$ cat src/rtl/led_pwm_rmap_if.sv
// Local bus bundle for led_pwm_rmap: byte-strobed write channel plus a
// one-cycle-latency read request/response pair.
interface led_pwm_rmap_if #(
    parameter int ADDR_W = 8,
    parameter int DATA_W = 16,
    parameter int STRB_W = DATA_W/8
);
    logic [ADDR_W-1:0] lb_waddr;
    logic [DATA_W-1:0] lb_wdata;
    logic              lb_wen;
    logic [STRB_W-1:0] lb_wstrb;
    logic              lb_wready;
    logic [ADDR_W-1:0] lb_raddr;
    logic              lb_ren;
    logic [DATA_W-1:0] lb_rdata;
    logic              lb_rvalid;

    modport master (
        output lb_waddr, lb_wdata, lb_wen, lb_wstrb, lb_raddr, lb_ren,
        input  lb_wready, lb_rdata, lb_rvalid
    );

    modport slave (
        input  lb_waddr, lb_wdata, lb_wen, lb_wstrb, lb_raddr, lb_ren,
        output lb_wready, lb_rdata, lb_rvalid
    );
endinterface

$ cat src/rtl/led_pwm_rmap.sv
// Register-mapped multi-channel LED PWM with shadowed duty cycles.
// Define LED_PWM_RMAP_IRQ_EN to build the STATUS.PEND / CTRL.IRQ_EN / irq logic.
module led_pwm_rmap #(
    parameter int ADDR_W = 8,
    parameter int DATA_W = 16,
    parameter int STRB_W = DATA_W/8,
    parameter int CH_N   = 3,
    parameter int PWM_W  = 8
) (
    input  logic            clk,
    input  logic            rst,
    led_pwm_rmap_if.slave   lb,
    output logic [CH_N-1:0] pwm_out,
    output logic            irq
);
    localparam logic [DATA_W-1:0] IDLE_WORD = DATA_W'(16'hDEAD);

    logic [1:0]        rst_sync;
    logic              rst_n;
    logic [DATA_W-1:0] wmask;
    logic [DATA_W-1:0] wset;
    logic              wr_ctrl;
    logic              wr_period;
    logic [CH_N-1:0]   wr_duty;
    logic              en;
    logic              irq_en;
    logic              pend;
    logic              wrap;
    logic [PWM_W-1:0]  period;
    logic [PWM_W-1:0]  cnt;
    logic [PWM_W-1:0]  duty   [CH_N];
    logic [PWM_W-1:0]  shadow [CH_N];
    logic [DATA_W-1:0] rd_word;

    // Reset asserts asynchronously but releases two clock edges later.
    always_ff @(posedge clk or negedge rst) begin
        if (!rst) rst_sync <= '0;
        else      rst_sync <= {rst_sync[0], 1'b1};
    end
    assign rst_n = rst_sync[1];

    function automatic logic [PWM_W-1:0] merge_field(
        input logic [PWM_W-1:0]  old,
        input logic [DATA_W-1:0] mask,
        input logic [DATA_W-1:0] set
    );
        return PWM_W'((DATA_W'(old) & ~mask) | set);
    endfunction

    always_comb begin
        wmask = '0;
        for (int b = 0; b < STRB_W; b++)
            wmask[8*b +: 8] = {8{lb.lb_wstrb[b]}};
        wset      = lb.lb_wdata & wmask;
        wr_ctrl   = lb.lb_wen && (lb.lb_waddr == ADDR_W'(0));
        wr_period = lb.lb_wen && (lb.lb_waddr == ADDR_W'(2));
        for (int i = 0; i < CH_N; i++)
            wr_duty[i] = lb.lb_wen && (lb.lb_waddr == ADDR_W'(16 + 2*i));
    end

    assign lb.lb_wready = 1'b1;

    always_ff @(posedge clk or negedge rst_n) begin
        if (!rst_n) begin
            en     <= 1'b0;
            period <= '1;
            for (int i = 0; i < CH_N; i++) duty[i] <= '0;
        end else begin
            if (wr_ctrl && lb.lb_wstrb[0]) en <= lb.lb_wdata[0];
            if (wr_period) period <= merge_field(period, wmask, wset);
            for (int i = 0; i < CH_N; i++)
                if (wr_duty[i]) duty[i] <= merge_field(duty[i], wmask, wset);
        end
    end

    // A PERIOD written below cnt is not a wrap; cnt then runs on to all-ones.
    assign wrap = en && (cnt == period);

    always_ff @(posedge clk or negedge rst_n) begin
        if (!rst_n) begin
            cnt     <= '0;
            pwm_out <= '0;
            for (int i = 0; i < CH_N; i++) shadow[i] <= '0;
        end else begin
            if (!en || wrap) cnt <= '0;
            else             cnt <= cnt + PWM_W'(1);
            for (int i = 0; i < CH_N; i++) begin
                if (!en || wrap) shadow[i] <= duty[i];
                pwm_out[i] <= en && (cnt < shadow[i]);
            end
        end
    end

`ifdef LED_PWM_RMAP_IRQ_EN
    logic wr_status;
    assign wr_status = lb.lb_wen && (lb.lb_waddr == ADDR_W'(4));

    // A wrap in the same cycle as the W1C wins, so no period end is lost.
    always_ff @(posedge clk or negedge rst_n) begin
        if (!rst_n) begin
            irq_en <= 1'b0;
            pend   <= 1'b0;
            irq    <= 1'b0;
        end else begin
            if (wr_ctrl && lb.lb_wstrb[0]) irq_en <= lb.lb_wdata[1];
            if (wrap)
                pend <= 1'b1;
            else if (wr_status && lb.lb_wstrb[0] && lb.lb_wdata[0])
                pend <= 1'b0;
            irq <= pend && irq_en;
        end
    end
`else
    assign irq_en = 1'b0;
    assign pend   = 1'b0;
    assign irq    = 1'b0;
`endif

    always_comb begin
        rd_word = IDLE_WORD;
        if (lb.lb_raddr == ADDR_W'(0)) rd_word = DATA_W'({irq_en, en});
        if (lb.lb_raddr == ADDR_W'(2)) rd_word = DATA_W'(period);
        if (lb.lb_raddr == ADDR_W'(4)) rd_word = DATA_W'(pend);
        for (int i = 0; i < CH_N; i++)
            if (lb.lb_raddr == ADDR_W'(16 + 2*i)) rd_word = DATA_W'(duty[i]);
    end

    always_ff @(posedge clk or negedge rst_n) begin
        if (!rst_n) begin
            lb.lb_rvalid <= 1'b0;
            lb.lb_rdata  <= IDLE_WORD;
        end else begin
            lb.lb_rvalid <= lb.lb_ren;
            lb.lb_rdata  <= lb.lb_ren ? rd_word : IDLE_WORD;
        end
    end
endmodule
$ cat src/flat_wrapper.sv
// flat-port wrapper written by rule: the top's interface ports become plain ports
module led_pwm_rmap_flat 
#(
    parameter int ADDR_W = 8,
    parameter int DATA_W = 16,
    parameter int STRB_W = DATA_W/8,
    parameter int CH_N   = 3,
    parameter int PWM_W  = 8
)
  (clk, rst, pwm_out, irq, lb_lb_waddr, lb_lb_wdata, lb_lb_wen, lb_lb_wstrb, lb_lb_raddr, lb_lb_ren, lb_lb_wready, lb_lb_rdata, lb_lb_rvalid);
  led_pwm_rmap_if #(.ADDR_W(ADDR_W), .DATA_W(DATA_W), .STRB_W(STRB_W)) lb_i ();
  input  logic clk;
  input  logic rst;
  output logic [CH_N-1:0] pwm_out;
  output logic irq;
  input wire logic [$bits(lb_i.lb_waddr)-1:0] lb_lb_waddr;
  input wire logic [$bits(lb_i.lb_wdata)-1:0] lb_lb_wdata;
  input wire logic [$bits(lb_i.lb_wen)-1:0] lb_lb_wen;
  input wire logic [$bits(lb_i.lb_wstrb)-1:0] lb_lb_wstrb;
  input wire logic [$bits(lb_i.lb_raddr)-1:0] lb_lb_raddr;
  input wire logic [$bits(lb_i.lb_ren)-1:0] lb_lb_ren;
  output wire logic [$bits(lb_i.lb_wready)-1:0] lb_lb_wready;
  output wire logic [$bits(lb_i.lb_rdata)-1:0] lb_lb_rdata;
  output wire logic [$bits(lb_i.lb_rvalid)-1:0] lb_lb_rvalid;
  assign lb_i.lb_waddr = lb_lb_waddr;
  assign lb_i.lb_wdata = lb_lb_wdata;
  assign lb_i.lb_wen = lb_lb_wen;
  assign lb_i.lb_wstrb = lb_lb_wstrb;
  assign lb_i.lb_raddr = lb_lb_raddr;
  assign lb_i.lb_ren = lb_lb_ren;
  assign lb_lb_wready = lb_i.lb_wready;
  assign lb_lb_rdata = lb_i.lb_rdata;
  assign lb_lb_rvalid = lb_i.lb_rvalid;
  led_pwm_rmap #(.ADDR_W(ADDR_W), .DATA_W(DATA_W), .STRB_W(STRB_W), .CH_N(CH_N), .PWM_W(PWM_W)) u_core (.clk(clk), .rst(rst), .lb(lb_i), .pwm_out(pwm_out), .irq(irq));
endmodule
$ cat config.mk
export PLATFORM = ihp-sg13g2
export DESIGN_NAME = led_pwm_rmap_flat
export DESIGN_NICKNAME = d
export VERILOG_FILES = /design/src/rtl/led_pwm_rmap_if.sv /design/src/rtl/led_pwm_rmap.sv /design/src/flat_wrapper.sv
export SDC_FILE = /design/constraint.sdc
export NUM_CORES = 1
export LEC_CHECK = 0
export ABC_AREA = 1
export BUFFER_PORTS_ARGS = -buffer_cell sg13g2_buf_2
export CELL_PAD_IN_SITES_DETAIL_PLACEMENT = 1
export CELL_PAD_IN_SITES_GLOBAL_PLACEMENT = 2
export CORE_AREA = 18 18 160 163
export DETAILED_ROUTE_END_ITERATION = 16
export DIE_AREA = 0 0 178 181
export PLACE_DENSITY_LB_ADDON = 0.1
export SETUP_SLACK_MARGIN = 0.3
export SYNTH_ARGS = -nofsm -noshare
export SYNTH_HDL_FRONTEND = slang
export SYNTH_SLANG_ARGS = --single-unit
$ cat constraint.sdc
create_clock -name clk -period 4.42 [get_ports clk]
set_clock_uncertainty 0.05 [all_clocks]
set_input_delay 0.663 -clock clk [delete_from_list [all_inputs] [get_ports clk]]
set_output_delay 0.663 -clock clk [all_outputs]
set_load 0.01 [all_outputs]
* Word level (Yosys, flattened, before mapping)
Index checks and enable logic that the tools add are counted.
** Word-level totals
- Register bits after elaboration :: 87
- Bits of input ports :: 38
- Word-level logic and storage cells :: 59
** Operators by class
- Bitwise operators :: 10
- Equality and inequality tests :: 10
- Reductions and logical operators :: 14
- $lt $le $gt $ge :: 3
- Multiplexer cells :: 8
- $add $sub $neg :: 1
** Operators by type and width (count)
- $mux W16 :: 7
- $eq A8 B5 Y1 const B :: 6
- $and A8 B8 Y8 :: 5
- $or A8 B8 Y8 :: 4
- $lt A8 B8 Y1 :: 3
- $eq A8 B2 Y1 const B :: 2
- $logic_not A8 Y1 :: 2
- $logic_and A1 B1 Y1 :: 10
- $add A8 B1 Y8 const B :: 1
- $eq A8 B3 Y1 const B :: 1
- $eq A8 B8 Y1 :: 1
- $mux W8 :: 1
- $not A8 Y8 :: 1
- $logic_not A1 Y1 :: 1
- $logic_or A1 B1 Y1 :: 1

* Logic depth before layout (Yosys ltp)
Gate-level depths: netlist of the first run.
- Depth in word-level cells :: 8
- Mapped depth :: 11

* Worst setup path before layout of the first run
OpenSTA, ideal clock, no wires.
- Kind :: input-to-reg
- Start point :: in lb_lb_waddr[6]
- End point :: reg u_core.duty[0] (netlist bit)
- Data arrival time :: 1322 ps
- Slack :: 2922 ps
- Stages :: 7
- Cells stage by stage :: nor2_1 > nand3b_1 > nor2b_1 > nand4_1 > buf_4 > buf_8 > o21ai_1
** On the way
- Longest elaborated chain between the ends :: 2
** RTL lines
- start, declared :: RTL line flat_wrapper.sv:16 : input wire logic [$bits(lb_i.lb_waddr)-1:0] lb_lb_waddr;
- $eq A8 B5 Y1 :: RTL line led_pwm_rmap.sv:58 : wr_duty[i] = lb.lb_wen && (lb.lb_waddr == ADDR_W'(16 + 2*i));
- $logic_and A1 B1 Y1 :: RTL line led_pwm_rmap.sv:58
- end signal, assigned by index :: RTL line led_pwm_rmap.sv:72 : if (wr_duty[i]) duty[i] <= merge_field(duty[i], wmask, wset);
- end, declared :: RTL line led_pwm_rmap.sv:31 : logic [PWM_W-1:0] duty [CH_N];
No other way between the ends.
A chain may end at the register's enable or synchronous reset.

* Final worst setup path of the first run
- Start point :: reg u_core.cnt[2]
- End point :: reg u_core.shadow[17] (netlist bit)
** On the way
- Longest elaborated chain between the ends :: 3
** RTL lines
- start, declared :: RTL line led_pwm_rmap.sv:30 : logic [PWM_W-1:0] cnt;
- start signal, assigned :: RTL line led_pwm_rmap.sv:86 : else cnt <= cnt + PWM_W'(1);
- $eq A8 B8 Y1 :: RTL line led_pwm_rmap.sv:77 : assign wrap = en && (cnt == period);
- $logic_and A1 B1 Y1 :: RTL line led_pwm_rmap.sv:77
- $logic_or A1 B1 Y1 :: RTL line led_pwm_rmap.sv:88 : if (!en || wrap) shadow[i] <= duty[i];
- end signal, assigned by index :: RTL line led_pwm_rmap.sv:88
- end, declared :: RTL line led_pwm_rmap.sv:32 : logic [PWM_W-1:0] shadow [CH_N];
No other way between the ends.

==> results.sh, run 1 <==
export IMPL_status="finished with violations"
export IMPL_violations="max-fanout violations"
export IMPL_crit_path_start_kind="register"
export IMPL_routed_wl_um=13700
export IMPL_setup_tns_ps=0
export IMPL_utilization_pct=39.9
export IMPL_clock_sinks=80
export IMPL_final_nets=553
export IMPL_io_buffers=46
export IMPL_preCtsSetupSlack_ps=2550
export IMPL_r2r_end="u_core.shadow[17]"
export IMPL_setup_viol=0
export IMPL_r2r_start="u_core.cnt[2]"
export IMPL_yosysTopAreaCell="dfrbpq_1"
export IMPL_cts_buffers=17
export IMPL_final_cells=513
export IMPL_track_usage_pct=6.05
export IMPL_r2r_cells=10
export IMPL_grt_max_degree=17
export IMPL_end_kind="register"
export IMPL_worstPathRequired_ps=4540
export IMPL_cts_clk_slew_worst_paths_ps=30
export IMPL_drv_slew=0
export IMPL_path_common_cell="buf_1"
export IMPL_drv_cap=0
export IMPL_chipWidth_um=178
export IMPL_cts_hold_fix_buffers=0
export IMPL_crit_chain="inv_2 -> a22oi_1 -> nand4_1 -> o21ai_1 -> buf_1 -> buf_1 -> buf_1 -> buf_1 -> nand2_2 -> o21ai_1"
export IMPL_rows=38
export IMPL_worstMarginPinSlew_ps=288
export IMPL_htreeDepth=4
export IMPL_grt_pass1_wl_um=21600
export IMPL_dr_pass1_iters=4
export IMPL_overflow=0
export IMPL_ir_drop_uv=2220
export IMPL_fin_area_um2=8110
export IMPL_routed_via_density=5.86
export IMPL_dp_hpwl_um=11000
export IMPL_total_power_mw=1.83
export IMPL_cp_startpoint="u_core.cnt[2]"
export IMPL_drive_gt1_share_pct=16.8
export IMPL_cp_max_fo=8
export IMPL_fin_crit_ps=1850
export IMPL_cts_setup_buffers=0
export IMPL_ys_seq_elements=80
export IMPL_synth_cell_types=29
export IMPL_syn_avg_cell_area_um2=16.0
export IMPL_synthTopCellsByArea="dfrbpq_1 56%, nand2_1 8.1%, o21ai_1 8.1%"
export IMPL_rsz0062_at_grt="no"
export IMPL_criticalPathCategory="register to register"
export IMPL_cts_root_buf="buf_8"
export IMPL_antennaDiodeCount=0
export IMPL_place_area_um2=7360
export IMPL_synth_main_ff_cell="dfrbpq_1"
export IMPL_max_stage_delay_ps=240
export IMPL_cts_resized=0
export IMPL_dr_total_vias=3006
export IMPL_ios=60
export IMPL_hp_start="u_core.rst_sync[0]"
export IMPL_finalHoldViolCount=0
export IMPL_fp_dieH_um=181
export IMPL_max_freq_ghz=0.542
export IMPL_power_leakage_nw=762
export IMPL_yosysTopAreaCellShare_pct=56.3
export IMPL_worst_path_max_delay_cell="dfrbpq_1"
export IMPL_rrSetupSlack_ps=2570
export IMPL_yosysMostFrequentCell="dfrbpq_1"
export IMPL_clk_latency_ps=310
export IMPL_ys_warn_count=1
export IMPL_antenna_found_initial=0
export IMPL_die_area_um2=32200
export IMPL_syn2layout_area_growth_pct=16.6
export IMPL_place_inst=496
export IMPL_fill_cells=1430
export IMPL_synth_commonest_cells="80 x dfrbpq_1, 78 x nand2_1, 68 x inv_1"
export IMPL_coreArea_um2=20300
export IMPL_max_slew_margin_pct=88.5
export IMPL_ant_nets=0
export IMPL_whs_ps=145
export IMPL_start_util_pct=34.2
export IMPL_timing_final_crit_share_pct=41.7
export IMPL_fanout_violations=1
export IMPL_taps=0
export IMPL_synth_area_um2=6960
export IMPL_wl_per_cell_um=26.6
export IMPL_crit_end="u_core.shadow[17]"
export IMPL_first_global_vias=3249
export IMPL_hold_path_class="register to register"
export IMPL_synthCells=436
export IMPL_fin_ws_ps=2570
export IMPL_gp_congestion=0.529
export IMPL_ys_seq_area_share_pct=56.3
export IMPL_clockBufferDepth=2
export IMPL_cts_tree="done"
export IMPL_arrival_ps=1960
export IMPL_drc=0
export IMPL_drt_iter0_markers=101
export IMPL_hold_depth=0
export IMPL_p_per_area_nw_per_um2=226
cell families (layout without fill, tap and decap cells):
family | Yosys count | in the layout | share of synthesized area [%]
flip-flops | 80 | 80 | 56.3
buffers and inverters | 92 | 166 | 9.50
other | 2 | 5 | 0.209
AND/OR/NAND/NOR | 141 | 141 | 16.6
XOR/XNOR | 7 | 7 | 1.46
AO/OA/AOI/OAI | 114 | 114 | 15.8
area by class of cell:
class                      instances  area (µm²)  share of cell area, %
inverter                          71         392                   4.83
multi-input combinational        262        2360                   29.1
clock buffer                      17         749                   9.24
timing repair buffer              78         650                   8.01
sequential                        80        3920                   48.3
tie                                5        36.3                  0.448
where the power goes:
part / switching [mW] / internal [mW]
Combinational: 0.0351 / 0.0212
Sequential: 0.00838 / 1.00
Clock: 0.222 / 0.541
Total: 0.266 / 1.56
critical path: cells and delay by family (launching register included):
kind	cells	cell delay, ps
flops	1	240
simple gates	2	190
compound gates	3	360
buf+inv	5	880
how the worst min path moves through the flow:
stage                                    end  slack [ps]
after detailed placement  u_core.rst_sync[1]         140
after global placement    u_core.rst_sync[1]         140
after floorplan           u_core.rst_sync[1]         130
final                     u_core.rst_sync[1]         150
after CTS                 u_core.rst_sync[1]         150
after global routing      u_core.rst_sync[1]         150
layer usage:
metal	GRT usage (%)	up-vias	routed length (µm)	part of all wire (%)
Metal4	0	0	132	0.97
Metal1	-	1624	-	-
Metal2	14.0	1362	6980	51
Metal5	0	-	0	0
Metal3	10.5	20	6560	48
flip-flops by register name, indices dropped and copies added (netlist names):
name / count
u_core.cnt: 8
u_core.duty: 24
u_core.en: 1
u_core.lb.lb_rdata: 9
u_core.lb.lb_rvalid: 1
u_core.period: 8
u_core.pwm_out: 3
u_core.rst_sync: 2
u_core.shadow: 24
cell usage in the layout (no fill, tap or decap), drive strengths merged:
master  count
a21o        4
xor2        6
nor3        8
buf        95
tielo       3
dfrbpq     80
inv        71
tiehi       2
nand2b      3
nor4        3
nor2       25
nor2b       3
xnor2       1
nand2      91
nand4       5
nand3       2
a22oi      27
a21oi      21
nand3b      1
o21ai      62
No activity file was read; power rests on OpenSTA's default activity.
==> run 2: changes to the inputs <==
- CORE_AREA: 18 18 160 163 -> 18 18 163 166
- DIE_AREA: 0 0 178 181 -> 0 0 181 184
- clock period: 4.42 -> 1.5 ns (I/O delays scaled with it)
==> run 2 against run 1 <==
The run still ends with max-fanout violations unresolved. Count of clock-buffer cells in the layout increased by 15. Core utilization increased by 1.9 points. Routed wire length increased by 9.9%. Via count increased by 3.5%. Total power increased to 3.1 times the previous value. Register-to-register slack got worse by 2300 ps. First-iteration DRC count decreased by 5.0%. Global-route usage increased by 0.32 points. Clock power increased to 3.2 times the previous value. Critical path type unchanged.
==> results.sh, run 2 (same netlist as run 1, synthesis figures left out) <==
export IMPL_grt_util_metal4_pct=0
export IMPL_setup_viol=0
export IMPL_dr_pass1_iters=4
export IMPL_place_inst=507
export IMPL_rsz0062_at_grt="yes"
export IMPL_gp_congestion=0.529
export IMPL_crit_path_start_kind="register"
export IMPL_overflow=0
export IMPL_cts_tree="done"
export IMPL_drc=0
export IMPL_cp_max_fo=7
export IMPL_arrival_ps=1300
export IMPL_first_global_vias=3444
export IMPL_cts_buffers=17
export IMPL_fill_cells=1450
export IMPL_grt_max_degree=17
export IMPL_clock_sinks=80
export IMPL_dp_hpwl_um=11600
export IMPL_chipWidth_um=181
export IMPL_drive_gt1_share_pct=23.5
export IMPL_worstPathRequired_ps=1620
export IMPL_syn2layout_area_growth_pct=24.6
export IMPL_dr_wl_metal4_um=113
export IMPL_die_area_um2=33300
export IMPL_fin_area_um2=8670
export IMPL_max_slew_margin_pct=89.1
export IMPL_track_usage_pct=6.37
export IMPL_total_power_mw=5.61
export IMPL_top_regs="u_core.duty (24), u_core.shadow (24), u_core.lb.lb_rdata (9)"
export IMPL_wl_metal3_um=6930
export IMPL_drt_metal2_wl_um=7990
export IMPL_fanout_violations=1
export IMPL_io_buffers=46
export IMPL_worstMarginPinSlew_ps=272
export IMPL_cts_clk_slew_worst_paths_ps=30
export IMPL_routed_wl_um=15000
export IMPL_taps=0
export IMPL_final_nets=578
export IMPL_start_util_pct=33.5
export IMPL_metal2_usage_pct=15.3
export IMPL_htreeDepth=4
export IMPL_setup_tns_ps=0
export IMPL_wl_per_cell_um=27.2
export IMPL_power_leakage_nw=755
export IMPL_antenna_found_initial=0
export IMPL_place_area_um2=7480
export IMPL_end_kind="register"
export IMPL_busiest_layer="Metal2"
export IMPL_cts_root_buf="buf_8"
export IMPL_grtUsagemetal3_pct=10.7
export IMPL_final_cells=553
export IMPL_drv_slew=0
export IMPL_fp_dieH_um=184
export IMPL_p_per_area_nw_per_um2=647
export IMPL_grt_pass1_wl_um=23400
export IMPL_criticalPathCategory="register to register"
export IMPL_status="finished with violations"
export IMPL_rows=38
export IMPL_utilization_pct=41.8
export IMPL_fin_crit_ps=1180
export IMPL_max_freq_ghz=0.847
export IMPL_coreArea_um2=20800
export IMPL_hold_path_class="input pin to register"
export IMPL_antennaDiodeCount=0
export IMPL_drv_cap=0
export IMPL_layout_commonest_cell="dfrbpq_1"
export IMPL_clockBufferDepth=2
export IMPL_fin_ws_ps=319
export IMPL_ir_drop_uv=11400
export IMPL_dr_total_vias=3111
export IMPL_violations="max-fanout violations"
export IMPL_rrSetupSlack_ps=320
export IMPL_drt_iter0_markers=96
export IMPL_whs_ps=26.4
export IMPL_clk_latency_ps=300
export IMPL_preCtsSetupSlack_ps=135
export IMPL_ios=60
export IMPL_timing_final_crit_share_pct=78.7
export IMPL_final_cell_mix="71 x dfrbpq_1, 69 x nand2_1, 67 x inv_1"
export IMPL_ant_nets=0
export IMPL_routed_via_density=5.63
export IMPL_finalHoldViolCount=0
==> run 2: changes by cell type in the layout (fill, tap and decap cells not counted), sizes merged <==
cell | before | now
buf | 95 | 134
dlygate4sd3 | 0 | 1
==> run 2: critical path, cell delays in order, from the launching register on <==
cell	delay (ps)
dfrbpq_1	220
xor2_1	160
nand4_1	110
o21ai_1	150
buf_4	170
buf_4	130
o21ai_1	70
==> run 2: per-layer routing <==
metal | part of all wire (%) | up-vias
Metal5 | 0 | -
Metal1 | - | 1694
Metal3 | 46 | 14
Metal2 | 53 | 1403
Metal4 | 0.75 | 0
==> run 2: area by class of cell <==
class	count	area, µm²	share of cell area [%]
clock buffer	32	858	9.90
inverter	71	401	4.62
multi-input combinational	262	2410	27.9
timing repair buffer	103	1030	11.8
tie	5	36.3	0.418
sequential	80	3940	45.4
==> run 2: path summary, 6_finish.rpt <==
kind / cells after the start / from / endpoint
max in group asynchronous: 2 / u_core.rst_sync[1] / u_core.shadow[1]
max: 6 / u_core.period[6] / u_core.shadow[22]
min in group asynchronous: 1 / rst / u_core.rst_sync[1]
max reg2reg: 6 / u_core.period[6] / u_core.shadow[22]
min reg2reg: 0 / u_core.rst_sync[0] / u_core.rst_sync[1]
min: 2 / lb_lb_wdata[0] / u_core.period[0]
==> run 2: what timing repair did <==
item                       CTS  global route
pin swaps                    4             8
setup endpoints to repair   31            29
setup buffers                1            12
hold buffers                 1             0
hold endpoints to repair     1             0
resized for setup           19            31
cloned                       0             0
==> run 2: where the power goes <==
part           total (mW)  switching [mW]  internal, mW
clock network        2.44           0.731          1.71
logic               0.190           0.111        0.0780
registers            2.98          0.0255          2.95
==> run 3: changes to the inputs <==
- CORE_AREA: 18 18 163 166 -> 18 18 160 163
- DIE_AREA: 0 0 181 184 -> 0 0 178 181
- clock period: 1.5 -> 1.2 ns (I/O delays scaled with it)
==> run 3 against run 2 <==
The run ends with max-fanout violations, negative setup slack unresolved. Sequential cell count did not move. Final cell count rose by 6.5%. Sequential share of layout area down 4.2 points. Clock power is 24% higher. Largest cell class unchanged. Highest routed layer is now Metal5.
==> results.sh, run 3 (same netlist as run 1, synthesis figures left out) <==
export IMPL_status="finished with violations"
export IMPL_violations="max-fanout violations, negative setup slack"
export IMPL_first_global_vias=3634
export IMPL_clk_latency_ps=290
export IMPL_ios=60
export IMPL_crit_path_start_kind="register"
export IMPL_power_leakage_nw=690
export IMPL_hp_start="lb_lb_ren"
export IMPL_clock_sinks=80
export IMPL_antennaDiodeCount=0
export IMPL_routed_via_density=5.59
export IMPL_setup_viol=6
export IMPL_top_regs="u_core.duty (24), u_core.shadow (24), u_core.lb.lb_rdata (9)"
export IMPL_setup_tns_ps=-35.4
export IMPL_syn2layout_area_growth_pct=37.4
export IMPL_fin_ws_ps=-15.7
export IMPL_fin_crit_ps=1220
export IMPL_fanout_violations=1
export IMPL_start_util_pct=34.2
export IMPL_total_power_mw=7.07
export IMPL_drc=0
export IMPL_p_seq_share_pct=52.7
export IMPL_final_nets=614
export IMPL_worstPathRequired_ps=1310
export IMPL_hold_path_class="input pin to register"
export IMPL_grt_max_degree=17
export IMPL_dr_total_vias=3294
export IMPL_overflow=0
export IMPL_die_area_um2=32200
export IMPL_p_sw_share_pct=15.4
export IMPL_whs_ps=97.1
export IMPL_drive_gt1_share_pct=32.8
export IMPL_timing_final_crit_share_pct=101
export IMPL_dr_pass1_iters=5
export IMPL_antenna_found_initial=0
export IMPL_io_buffers=46
export IMPL_worstMarginPinSlew_ps=191
export IMPL_p_sw_mw=1.09
export IMPL_end_kind="register"
export IMPL_intPower_mw=5.98
export IMPL_drv_slew=0
export IMPL_arrival_ps=1330
export IMPL_chipWidth_um=178
export IMPL_rows=38
export IMPL_cts_tree="done"
export IMPL_cts_root_buf="buf_8"
export IMPL_max_freq_ghz=0.823
export IMPL_max_slew_margin_pct=92.4
export IMPL_track_usage_pct=6.74
export IMPL_cts_clk_slew_worst_paths_ps=30
export IMPL_layout_commonest_cell="dfrbpq_1"
export IMPL_ant_nets=0
export IMPL_ir_drop_uv=13900
export IMPL_taps=0
export IMPL_r2r_start="u_core.cnt[3]"
export IMPL_wl_per_cell_um=26.6
export IMPL_criticalPathCategory="register to register"
export IMPL_dp_hpwl_um=12000
export IMPL_grt_pass1_wl_um=24300
export IMPL_comb_power_share_pct=4.4
export IMPL_routed_wl_um=15600
export IMPL_drt_iter0_markers=114
export IMPL_cts_buffers=17
export IMPL_cp_max_fo=8
export IMPL_pwr_share_clk_pct=42.9
export IMPL_htreeDepth=4
export IMPL_fp_dieH_um=181
export IMPL_gp_congestion=0.498
export IMPL_final_cell_mix="73 x dfrbpq_1, 66 x buf_2, 62 x o21ai_1"
export IMPL_drv_cap=0
export IMPL_rsz0062_at_grt="yes"
export IMPL_seqCellArea_um2=3930
export IMPL_multi_input_area_um2=2580
export IMPL_clockBufferDepth=2
export IMPL_cp_startpoint="u_core.cnt[3]"
export IMPL_p_per_area_nw_per_um2=740
export IMPL_finalHoldViolCount=0
export IMPL_coreArea_um2=20300
export IMPL_fill_cells=1367
run 3: cell types whose count changed in the layout (fill, tap and decap cells not counted), moves of 8 or more:
cell and delta:
nand2_2 +11, buf_8 +9, buf_2 +14, dlygate4sd3_1 +9, nand2_1 -11, inv_1 -8
run 3: power by group through the flow:
stage          logic (mW)  registers [mW]  clock network [mW]
2_1_floorplan       0.112            3.77                   0
3_3_place_gp        0.233            3.76                   0
3_5_place_dp        0.241            3.76                   0
4_1_cts             0.292            3.73                3.08
5_1_grt             0.348            3.73                3.18
6_report            0.314            3.73                3.03
run 3: layout make-up:
| type | instances | share of cell area (%) |
|---|---|---|
| flip-flops and latches | 80 | 41.1 |
| multi-input cells | 262 | 27.0 |
| repair buffers | 139 | 18.0 |
| clock buffers | 32 | 8.98 |
| inverters | 71 | 4.50 |
| tie cells | 5 | 0.380 |
run 3: path summary, 6_finish.rpt:
check	to	slack, ps	cells past startpoint
max	u_core.shadow[18]	-20	10
min	u_core.lb.lb_rdata[6]	100	3
max reg2reg	u_core.shadow[18]	-20	10
min reg2reg	u_core.rst_sync[1]	140	0
max in group asynchronous	u_core.shadow[22]	400	2
min in group asynchronous	u_core.lb.lb_rdata[5]	340	0
run 3: through the flow:
step           worst slack (ps)  utilization, %  cells  cell area (µm²)
2_1_floorplan               105               -    439             7080
3_3_place_gp              -46.3            38.5    528             7840
3_5_place_dp               -174            38.6    531             7860
4_1_cts                    19.8            45.6    582             9280
5_1_grt                   -72.2            47.0    589             9560
6_report                  -15.7            47.0    589             9560
run 3: per-layer routing:
| layer | wire [µm] | global-route usage [%] | vias to the layer above |
|---|---|---|---|
| Metal5 | 2 | 0 | - |
| Metal4 | 152 | 0 | 2 |
| Metal3 | 6930 | 11.2 | 26 |
| Metal2 | 8550 | 16.3 | 1500 |
| Metal1 | - | - | 1766 |
run 3: worst max-delay path, cell delays in order (launching register included):
cell,delay [ps]
dfrbpq_1,180
inv_2,50
o21ai_1,70
inv_1,40
nand4_1,110
o21ai_1,150
buf_4,170
buf_8,90
buf_16,70
nand2_2,40
o21ai_1,40
run 3: timing repair:
item,in CTS,in global routing
gates cloned,0,0
pin swaps,15,16
setup buffers,9,7
hold buffers,10,0
resized for setup,57,39
endpoints found under the hold margin,11,0
endpoints found under the setup margin,37,51
